==> src/rtl/morse_symbol_keyer.sv <==
// Morse symbol keyer: turns one character (element pattern + length) into a keyed
// on/off line with dot = 1 unit, dash = 3 units, element space 1 unit, character gap 3 units.
module morse_symbol_keyer #(
  parameter int UNIT_CYCLES = 4,
  parameter int MAX_LEN     = 5
) (
  input  logic               CLK,
  input  logic               RST,
  input  logic               char_valid,
  output logic               char_ready,
  input  logic [2:0]         char_len,
  input  logic [MAX_LEN-1:0] char_pat,
  output logic               key_out,
  output logic               busy,
  output logic [2:0]         elem_idx
);

  localparam int CW = $clog2(3*UNIT_CYCLES+1);
  localparam logic [CW-1:0] ONE_UNIT   = CW'(UNIT_CYCLES-1);
  localparam logic [CW-1:0] THREE_UNIT = CW'(3*UNIT_CYCLES-1);

  typedef enum logic [1:0] {IDLE, MARK, SPACE, CHAR_GAP} state_t;

  state_t             state;
  logic [CW-1:0]      cnt;
  logic [2:0]         len;
  logic [MAX_LEN-1:0] pat;
  logic [7:0]         patx;
  logic [2:0]         nidx;
  logic               len_ok;

  assign patx       = 8'(pat);
  assign nidx       = elem_idx + 3'd1;
  assign len_ok     = (char_len >= 3'd1) && (char_len <= 3'd5);
  assign char_ready = (state == IDLE) & ~RST;

  // Counter holds remaining cycles minus one, so a d-unit state lasts exactly d*UNIT_CYCLES cycles.
  always_ff @(posedge CLK) begin
    if (RST) begin
      state    <= IDLE;
      cnt      <= '0;
      len      <= '0;
      pat      <= '0;
      elem_idx <= '0;
      key_out  <= 1'b0;
      busy     <= 1'b0;
    end else begin
      case (state)
        IDLE: begin
          if (char_valid && len_ok) begin
            len      <= char_len;
            pat      <= char_pat;
            elem_idx <= '0;
            state    <= MARK;
            key_out  <= 1'b1;
            busy     <= 1'b1;
            cnt      <= char_pat[0] ? THREE_UNIT : ONE_UNIT;
          end
        end
        MARK: begin
          if (cnt == '0) begin
            key_out <= 1'b0;
            if (elem_idx < len - 3'd1) begin
              state <= SPACE;
              cnt   <= ONE_UNIT;
            end else begin
              state <= CHAR_GAP;
              cnt   <= THREE_UNIT;
            end
          end else begin
            cnt <= cnt - CW'(1);
          end
        end
        SPACE: begin
          if (cnt == '0) begin
            elem_idx <= nidx;
            state    <= MARK;
            key_out  <= 1'b1;
            cnt      <= patx[nidx] ? THREE_UNIT : ONE_UNIT;
          end else begin
            cnt <= cnt - CW'(1);
          end
        end
        CHAR_GAP: begin
          if (cnt == '0) begin
            state    <= IDLE;
            busy     <= 1'b0;
            elem_idx <= '0;
          end else begin
            cnt <= cnt - CW'(1);
          end
        end
        default: begin
          state   <= IDLE;
          key_out <= 1'b0;
          busy    <= 1'b0;
        end
      endcase
    end
  end

endmodule

==> config.mk <==
export PLATFORM = ihp-sg13g2
export DESIGN_NAME = morse_symbol_keyer
export DESIGN_NICKNAME = d
export VERILOG_FILES = /design/src/rtl/morse_symbol_keyer.sv
export SDC_FILE = /design/constraint.sdc
export NUM_CORES = 1
export LEC_CHECK = 0
export BUFFER_PORTS_ARGS = -buffer_cell sg13g2_buf_2
export CORE_MARGIN = 20
export CORE_UTILIZATION = 41
export CTS_BUF_LIST = sg13g2_buf_2 sg13g2_buf_4 sg13g2_buf_8
export DETAILED_ROUTE_END_ITERATION = 16
export PLACE_DENSITY = 0.72
export SYNTH_ARGS = -nofsm -noshare
export SYNTH_HDL_FRONTEND = slang
export SYNTH_SLANG_ARGS = --single-unit
==> constraint.sdc <==
create_clock -name CLK -period 1.25 [get_ports CLK]
set_input_delay 0.0625 -clock CLK [delete_from_list [all_inputs] [get_ports CLK]]
set_output_delay 0.0625 -clock CLK [all_outputs]
set_load 0.02 [all_outputs]
==> results of run 1 <==
==> where the power goes <==
part / internal [uW] / switching, uW
sequential: 916 / 51.7
combinational: 157 / 198
clock: 149 / 135
==> cells in the final DEF, fill, tap and decap left out, drive strengths merged <==
cell type   n
and2        6
inv         8
a221oi      2
nand3       3
nand2      26
nor2b       6
a21oi      22
nand4       1
buf        32
and3        1
a22oi       1
dfrbpq     19
tiehi      19
a21o        3
nor2       10
or2         1
and4        1
nor4        4
nand2b      7
mux2        2
o21ai      15
nor3        5
==> kinds of logic (layout without fill, tap and decap cells) <==
kind of cell	count (synthesis)	after routing	synth area share [%]
buf+inv	13	40	4.06
flops	19	19	44.3
compound gates	43	43	19.7
other cells	1	19	0.345
simple gates	71	71	29.8
mux	2	2	1.81
==> area by class of cell <==
cell class              count  share of cell area, %
clock buffers               5                   2.92
clock inverters             1                  0.219
inverters                   7                   1.53
multi-input cells         116                   43.3
flip-flops and latches     19                   37.4
tie cells                  19                   5.54
repair buffers             27                   9.04
==> stage by stage <==
| step | hold slack (ns) | instances |
|---|---|---|
| global placement | 0.234 | 187 |
| finish | 0.0415 | 194 |
| CTS | 0.0385 | 193 |
| floorplan | 0.115 | 167 |
| detailed placement | 0.236 | 187 |
| global route | 0.0430 | 194 |
==> tightest hold or removal path, delay by kind of cell <==
kind | cells | cell delay (ns)
AO/OA/AOI/OAI | 1 | 0.05
buffers and inverters | 1 | 0.06
AND/OR/NAND/NOR | 1 | 0.03
==> metal layers <==
metal	routed length, um	vias to the layer above	GRT usage [%]
Metal1	-	596	-
Metal2	2190	489	12.9
Metal3	1740	17	7.65
Metal4	70	0	0
Metal5	0	-	0
==> flip-flops by register name, indices dropped and copies added, names as in the netlist <==
| signal | flops |
|---|---|
| pat | 5 |
| cnt | 4 |
| elem_idx | 3 |
| len | 3 |
| state | 2 |
| busy | 1 |
| key_out | 1 |
==> what timing repair did <==
action | CTS | global route
setup buffers | 0 | 1
setup endpoints to repair | 0 | 1
hold endpoints to repair | 0 | 0
resized for setup | 0 | 0
hold buffers | 0 | 0
==> worst paths after layout <==
kind	end	depth (start not counted)	from	slack, ns
hold / removal	pat[4]	3	char_pat[4]	0.04
setup reg to reg	cnt[3]	5	elem_idx[0]	0.20
setup / recovery	cnt[3]	5	elem_idx[0]	0.20
hold reg to reg	pat[2]	2	pat[2]	0.30
==> impl_metrics.env, run 1 <==
export IMPL_status="complete, no violations"
export IMPL_grt_pass1_wl_um=6820
export IMPL_via_per_inst=5.68
export IMPL_ys_ff_latch=19
export IMPL_p_per_area_nw_per_um2=646
export IMPL_drc_errors=0
export IMPL_cp_cell_sequence="nor2b_1, nor2_1, o21ai_1, nor3_1, nor4_1"
export IMPL_syn_instance_count=149
export IMPL_synth_ff_type="dfrbpq_1"
export IMPL_yosysSeqAreaShare_pct=44.3
export IMPL_slew_violations=0
export IMPL_post_drt_wl_per_cell_um=20.6
export IMPL_nNetsFinal=206
export IMPL_grt_usage_pct=4.97
export IMPL_worst_ep_arrival_time_ns=1.08
export IMPL_final_period_utilization_pct=83.7
export IMPL_synth_most_common_cell="nand2_1"
export IMPL_clock_latency_ns=0.19
export IMPL_fp_dieArea_um2=12500
export IMPL_tapCellCount=0
export IMPL_place_gp_congestion=0.489
export IMPL_drv_fanout=0
export IMPL_grt_max_degree=9
export IMPL_antenna_found_initial=0
export IMPL_io_buffers=16
export IMPL_syn_area_um2=2100
export IMPL_cp_buffers_inverters=0
export IMPL_skew_ns=0.00164
export IMPL_hpwl_um=3160
export IMPL_critPathTopFamily="simple AND/OR/NAND/NOR gates"
export IMPL_num_fill_cells=296
export IMPL_required_ns=1.29
export IMPL_register_area_um2=931
export IMPL_cap_violations=0
export IMPL_syn_avg_cell_area_um2=14.1
export IMPL_cts_buffers=5
export IMPL_p_total_uw=1610
export IMPL_ys_warn_count=1
export IMPL_crit_slowest_cell="dfrbpq_1"
export IMPL_grt_pass1_vias=1150
export IMPL_worst_slack_ns=0.204
export IMPL_cts_tree="built"
export IMPL_grt_ovfl_total=0
export IMPL_hold_viol=0
export IMPL_rsz0062_at_grt="false"
export IMPL_drt_total_wl_um=4000
export IMPL_multi_input_area_um2=1080
export IMPL_fin_crit_ns=1.05
export IMPL_ant_nets=0
export IMPL_tightest_slew_ns=0.254
export IMPL_synth_area_top_cells="dfrbpq_1, a21oi_1, nand2_1"
export IMPL_hold_class="input port to flip-flop"
export IMPL_synthToLayoutAreaGrowth_pct=18.4
export IMPL_fp_dieH_um=112
export IMPL_core_area_um2=4830
export IMPL_synth_commonest_cells="nand2_1, a21oi_1, dfrbpq_1"
export IMPL_root_buffer="buf_4"
export IMPL_rows=18
export IMPL_drive_gt1_share_pct=13.9
export IMPL_htreeDepth=2
export IMPL_initial_utilization_pct=43.5
export IMPL_final_area_um2=2490
export IMPL_vdd_drop_max_mv=4.09
export IMPL_max_stage_delay_ns=0.26
export IMPL_drtIter0Drc=89
export IMPL_setup_worst_path_class="flip-flop to flip-flop"
export IMPL_cts_sinks=19
export IMPL_synth_top_cell_by_area="dfrbpq_1"
export IMPL_setup_viol=0
export IMPL_first_pass_iters=4
export IMPL_post_route_util_pct=51.5
export IMPL_cts_max_path_buffers=2
export IMPL_startpoint_type="flip-flop"
export IMPL_tns_ns=0
export IMPL_clk_pin_slew_ns=0.04
export IMPL_pre_cts_ws_ns=0.109
export IMPL_critPathMaxFanout=7
export IMPL_yosysTopAreaCellShare_pct=44.3
export IMPL_vias=1102
export IMPL_synth_distinct_cells=28
export IMPL_p_leak_uw=0.154
export IMPL_fmaxAchievable_mhz=956
export IMPL_io_pins=17
export IMPL_end_kind="flip-flop"
export IMPL_die_width_um=112
export IMPL_insertedDiodeCount=0
export IMPL_slew_headroom_pct=89.9
export IMPL_placed_area_um2=2400
Note: power is estimated with default switching activity, not from simulation.
==> run 2: changes to the inputs <==
Settings changed: PLACE_DENSITY 0.72 to 0.74.
Clock period 1.25 ns to 0.9 ns, I/O delays scaled along.
==> run 2 against run 1 <==
Effect of this change:
- the run now ends with setup timing unresolved
- clock power up 54%
- setup slack worse by 0.23 ns
- core utilization grew 6.4 points
- fmax up 12%
- critical path depth unchanged
- total power increased by 49%
- register-to-register slack lost 0.23 ns
- highest routed layer unchanged
- clock-buffer cell count is 2 higher
- wire length increased by 3.3%
- combinational power grew 75%
==> impl_metrics.env, run 2 (synthesis results as in run 1) <==
export IMPL_layout_common_cells="buf_1, nand2_1, buf_2"
export IMPL_fmaxAchievable_mhz=1080
export IMPL_nNetsFinal=235
export IMPL_drv_fanout=0
export IMPL_vias=1199
export IMPL_worstHoldPathCells=2
export IMPL_final_period_utilization_pct=103
export IMPL_reg2reg_to="cnt[1]"
export IMPL_final_area_um2=2800
export IMPL_worst_slack_ns=-0.0295
export IMPL_synthToLayoutAreaGrowth_pct=33.1
export IMPL_clk_pin_slew_ns=0.04
export IMPL_reg2regPathDepth=5
export IMPL_worst_ep_arrival_time_ns=1.00
export IMPL_hpwl_um=3290
export IMPL_largest_reg_flops=5
export IMPL_hold_class="input port to flip-flop"
export IMPL_startpoint_type="flip-flop"
export IMPL_cts_buffers=5
export IMPL_io_buffers=16
export IMPL_critPathMaxFanout=6
export IMPL_grt_usage_pct=5.07
export IMPL_rsz0062_at_grt="true"
export IMPL_grt_pass1_wl_um=6950
export IMPL_p_leak_uw=0.140
export IMPL_rrSetupSlack_ns=-0.03
export IMPL_dr_wl_metal3_um=1660
export IMPL_final_common_cell="buf_1"
export IMPL_root_buffer="buf_4"
export IMPL_ant_nets=0
export IMPL_num_fill_cells=273
export IMPL_end_kind="flip-flop"
export IMPL_via_per_inst=5.33
export IMPL_insertedDiodeCount=0
export IMPL_post_drt_wl_per_cell_um=18.4
export IMPL_wl_metal4_um=145
export IMPL_place_gp_congestion=0.483
export IMPL_post_route_util_pct=57.8
export IMPL_core_area_um2=4830
export IMPL_p_total_uw=2400
export IMPL_fp_dieH_um=112
export IMPL_tightest_slew_ns=0.192
export IMPL_antenna_found_initial=0
export IMPL_fin_crit_ns=0.930
export IMPL_metal2Wirelength_um=2330
export IMPL_cts_sinks=19
export IMPL_worstHoldStart="RST"
export IMPL_setup_worst_path_class="flip-flop to flip-flop"
export IMPL_violations="setup timing"
export IMPL_largest_register="pat"
export IMPL_drtIter0Drc=73
export IMPL_vdd_drop_max_mv=5.82
export IMPL_required_ns=0.97
export IMPL_pre_cts_ws_ns=-0.0727
export IMPL_slew_headroom_pct=92.4
export IMPL_htreeDepth=2
export IMPL_status="finished, violations left"
export IMPL_slew_violations=0
export IMPL_grt_max_degree=9
export IMPL_grt_ovfl_total=0
export IMPL_p_per_area_nw_per_um2=859
export IMPL_skew_ns=0.00474
export IMPL_cts_max_path_buffers=2
export IMPL_grt_pass1_vias=1229
export IMPL_io_pins=17
export IMPL_cap_violations=0
export IMPL_drive_gt1_share_pct=22.7
export IMPL_first_pass_iters=4
export IMPL_regToRegStartpoint="cnt[0]"
export IMPL_setup_viol=4
export IMPL_initial_utilization_pct=43.5
export IMPL_clock_latency_ns=0.18
export IMPL_tapCellCount=0
export IMPL_drt_total_wl_um=4130
export IMPL_holdWs_ns=0.0162
export IMPL_rows=18
export IMPL_hold_end="key_out"
export IMPL_cts_tree="built"
export IMPL_die_width_um=112
export IMPL_top_regs="pat: 5 flops, cnt: 4 flops"
export IMPL_hold_viol=0
export IMPL_drc_errors=0
export IMPL_fp_dieArea_um2=12500
export IMPL_placed_area_um2=2590
==> run 2: per-stage QoR <==
stage	instances	setup TNS (ns)
final	225	-0.0845
after global routing	225	-0.732
after global placement	208	-0.299
after CTS	220	-0.0935
after floorplan	167	-0.296
after detailed placement	208	-0.406
==> run 2: repair_timing <==
| item | CTS | global route |
|---|---|---|
| resized for setup | 9 | 5 |
| pin swaps | 3 | 6 |
| setup buffers | 3 | 5 |
| hold buffers | 1 | 0 |
| endpoints found under the setup margin | 10 | 17 |
| hold endpoints to repair | 1 | 0 |
==> run 2: worst max path at each step <==
stage                   to    from  slack (ns)
6_report            cnt[1]  cnt[0]       -0.03
5_1_grt             cnt[1]  cnt[3]       -0.11
4_1_cts        elem_idx[0]  cnt[3]       -0.04
3_5_place_dp      state[1]  cnt[1]       -0.07
3_3_place_gp      state[1]  cnt[3]       -0.08
2_1_floorplan  elem_idx[0]  cnt[3]       -0.09
==> run 2: layer usage <==
| layer | track usage [%] | vias up | part of all wire [%] |
|---|---|---|---|
| Metal2 | 14.2 | 512 | 56 |
| Metal1 | - | 661 | - |
| Metal3 | 7.01 | 26 | 40 |
| Metal5 | 0 | - | 0 |
| Metal4 | 0.117 | 0 | 3.5 |
==> run 2: layout make-up <==
class | instances | area, um2 | share of cell area [%]
clock inverters | 1 | 5.44 | 0.195
clock buffers | 7 | 90.7 | 3.24
multi-input cells | 116 | 1120 | 40.0
flip-flops and latches | 19 | 947 | 33.9
tie cells | 19 | 138 | 4.93
repair buffers | 56 | 459 | 16.4
inverters | 7 | 38.1 | 1.36
==> run 2: power by group <==
group / total (uW) / switching [uW] / internal [uW]
clock: 440 / 190 / 250
combinational: 623 / 327 / 296
sequential: 1340 / 55.3 / 1280
total: 2400 / 573 / 1830
==> run 2: worst max-delay path: stages, from the launching register on <==
cell	delay [ns]
dfrbpq_2	0.19
nor4_2	0.16
buf_2	0.15
nand3_1	0.11
a22oi_1	0.13
a21oi_1	0.09
==> run 3: changes to the inputs <==
Settings changed: SKIP_LAST_GASP set to 1.
Clock period 0.9 ns to 0.8 ns, I/O delays scaled along.
==> run 3 against run 2 <==
Effect of this change:
- the flow still finishes with violations (setup timing)
- clock skew grew 0.0019 ns
- total power grew 19%
- critical path type unchanged
- critical endpoint is now elem_idx[0]
- combinational power grew 32%
- die area is the same
- register-to-register slack lost 0.14 ns
==> impl_metrics.env, run 3 (synthesis results as in run 1) <==
export IMPL_max_stage_delay_ns=0.19
export IMPL_power_share_sequential_pct=52.6
export IMPL_cts_tree="built"
export IMPL_first_pass_iters=4
export IMPL_crit_slowest_cell="dfrbpq_2"
export IMPL_cts_sinks=19
export IMPL_required_ns=0.88
export IMPL_cap_violations=0
export IMPL_final_period_utilization_pct=121
export IMPL_largest_register="pat"
export IMPL_initial_utilization_pct=43.5
export IMPL_drive_gt1_share_pct=26.9
export IMPL_drt_total_wl_um=4980
export IMPL_top_regs="pat: 5 flops, cnt: 4 flops"
export IMPL_pwr_share_clk_pct=18.5
export IMPL_final_area_um2=3010
export IMPL_grt_usage_pct=5.81
export IMPL_largest_reg_flops=5
export IMPL_grt_pass1_vias=1324
export IMPL_hpwl_um=3850
export IMPL_grt_ovfl_total=0
export IMPL_setup_viol=19
export IMPL_num_fill_cells=277
export IMPL_fin_crit_ns=0.966
export IMPL_cts_max_path_buffers=2
export IMPL_io_pins=17
export IMPL_netSwitchingPower_uw=741
export IMPL_ant_nets=0
export IMPL_die_width_um=112
export IMPL_regToRegStartpoint="cnt[3]"
export IMPL_synthToLayoutAreaGrowth_pct=43.2
export IMPL_hold_viol=0
export IMPL_insertedDiodeCount=0
export IMPL_vdd_drop_max_mv=9.80
export IMPL_rrSetupSlack_ns=-0.17
export IMPL_htreeDepth=2
export IMPL_core_area_um2=4830
export IMPL_endpoint="elem_idx[0]"
export IMPL_grt_max_degree=9
export IMPL_p_per_area_nw_per_um2=948
export IMPL_reg2reg_to="elem_idx[0]"
export IMPL_cp_startpoint="cnt[3]"
export IMPL_postCtsHoldBufs=0
export IMPL_rows=18
export IMPL_root_buffer="buf_4"
export IMPL_fp_dieH_um=112
export IMPL_io_buffers=16
export IMPL_status="finished, violations left"
export IMPL_post_route_util_pct=62.2
export IMPL_layout_common_cells="buf_1, buf_2, tiehi"
export IMPL_place_gp_congestion=0.484
export IMPL_p_int_uw=2110
export IMPL_via_per_inst=5.64
export IMPL_p_leak_uw=0.126
export IMPL_hold_class="input port to flip-flop"
export IMPL_antenna_found_initial=0
export IMPL_cp_cell_sequence="nor4_2, buf_2, mux2_2, nand2_2, o21ai_1, and2_1"
export IMPL_vias=1383
export IMPL_clk_pin_slew_ns=0.05
export IMPL_tns_ns=-1.43
export IMPL_final_common_cell="buf_1"
export IMPL_skew_ns=0.00661
export IMPL_pwr_share_comb_pct=28.9
export IMPL_fmaxAchievable_mhz=1040
export IMPL_drv_fanout=0
export IMPL_tightest_slew_ns=0.248
export IMPL_tapCellCount=0
export IMPL_dr_wl_metal3_um=1850
export IMPL_placed_area_um2=2750
export IMPL_clock_latency_ns=0.20
export IMPL_critPathMaxFanout=3
export IMPL_setup_worst_path_class="flip-flop to flip-flop"
export IMPL_violations="setup timing"
export IMPL_worst_ep_arrival_time_ns=1.05
export IMPL_slew_headroom_pct=90.1
export IMPL_worstHoldStart="RST"
export IMPL_worst_slack_ns=-0.166
export IMPL_post_drt_wl_per_cell_um=20.3
export IMPL_grt_pass1_wl_um=8050
export IMPL_cts_buffers=5
export IMPL_swShare_pct=26.0
export IMPL_wl_metal4_um=212
export IMPL_fp_dieArea_um2=12500
export IMPL_drtIter0Drc=115
export IMPL_reg2regPathDepth=6
export IMPL_startpoint_type="flip-flop"
export IMPL_nNetsFinal=255
export IMPL_holdWs_ns=0.00773
export IMPL_metal2Wirelength_um=2920
export IMPL_slew_violations=0
export IMPL_pre_cts_ws_ns=-0.179
export IMPL_end_kind="flip-flop"
export IMPL_rsz0062_at_grt="true"
export IMPL_drc_errors=0
[run 3: per-layer routing]
metal   part of all wire, %  vias up  global-route usage (%)
Metal3                   37       53                    7.39
Metal2                   59      628                    17.2
Metal1                    -      702                       -
Metal5                    0        -                       0
Metal4                  4.3        0                       0
[run 3: metrics by stage]
stage               instances  power (uW)
finish                    245        2850
global route              245        2970
detailed placement        231        2210
floorplan                 167        1920
global placement          231        2180
CTS                       242        2780
[run 3: area by class of cell]
cell class	count	area [um2]	share of cell area, %
timing repair buffer	76	606	20.1
clock inverter	1	5.44	0.181
clock buffer	7	90.7	3.02
tie	19	138	4.58
multi-input combinational	116	1190	39.4
inverter	7	38.1	1.27
sequential	19	943	31.4
[run 3: power groups by stage]
stage | registers, uW | logic, uW | clock network, uW
floorplan | 1510 | 412 | 0
global placement | 1510 | 670 | 0
detailed placement | 1510 | 700 | 0
CTS | 1500 | 746 | 535
global route | 1510 | 893 | 568
finish | 1500 | 824 | 526
[run 3: worst min-delay path by stage]
| stage | cells past startpoint | endpoint | slack (ns) |
|---|---|---|---|
| 2_1_floorplan | 1 | pat[3] | 0.09 |
| 3_3_place_gp | 2 | pat[4] | 0.21 |
| 3_5_place_dp | 2 | pat[4] | 0.21 |
| 4_1_cts | 2 | pat[4] | 0.003 |
| 5_1_grt | 2 | pat[4] | 0.008 |
| 6_report | 2 | pat[4] | 0.008 |
[run 3: repair_timing]
action                                  4_1_cts  5_1_grt
pin swaps                                     6       14
endpoints found under the setup margin       20       20
setup buffers                                 3        5
resized for setup                             6       26
[run 3: worst max-delay path: cells and delay by family (launching register included)]
kind                   cells  cell delay [ns]
muxes                      1             0.19
AOI/OAI and AO/OA          1             0.06
buffers and inverters      1             0.13
and+or+nand+nor            3             0.29
DFF                        1             0.19
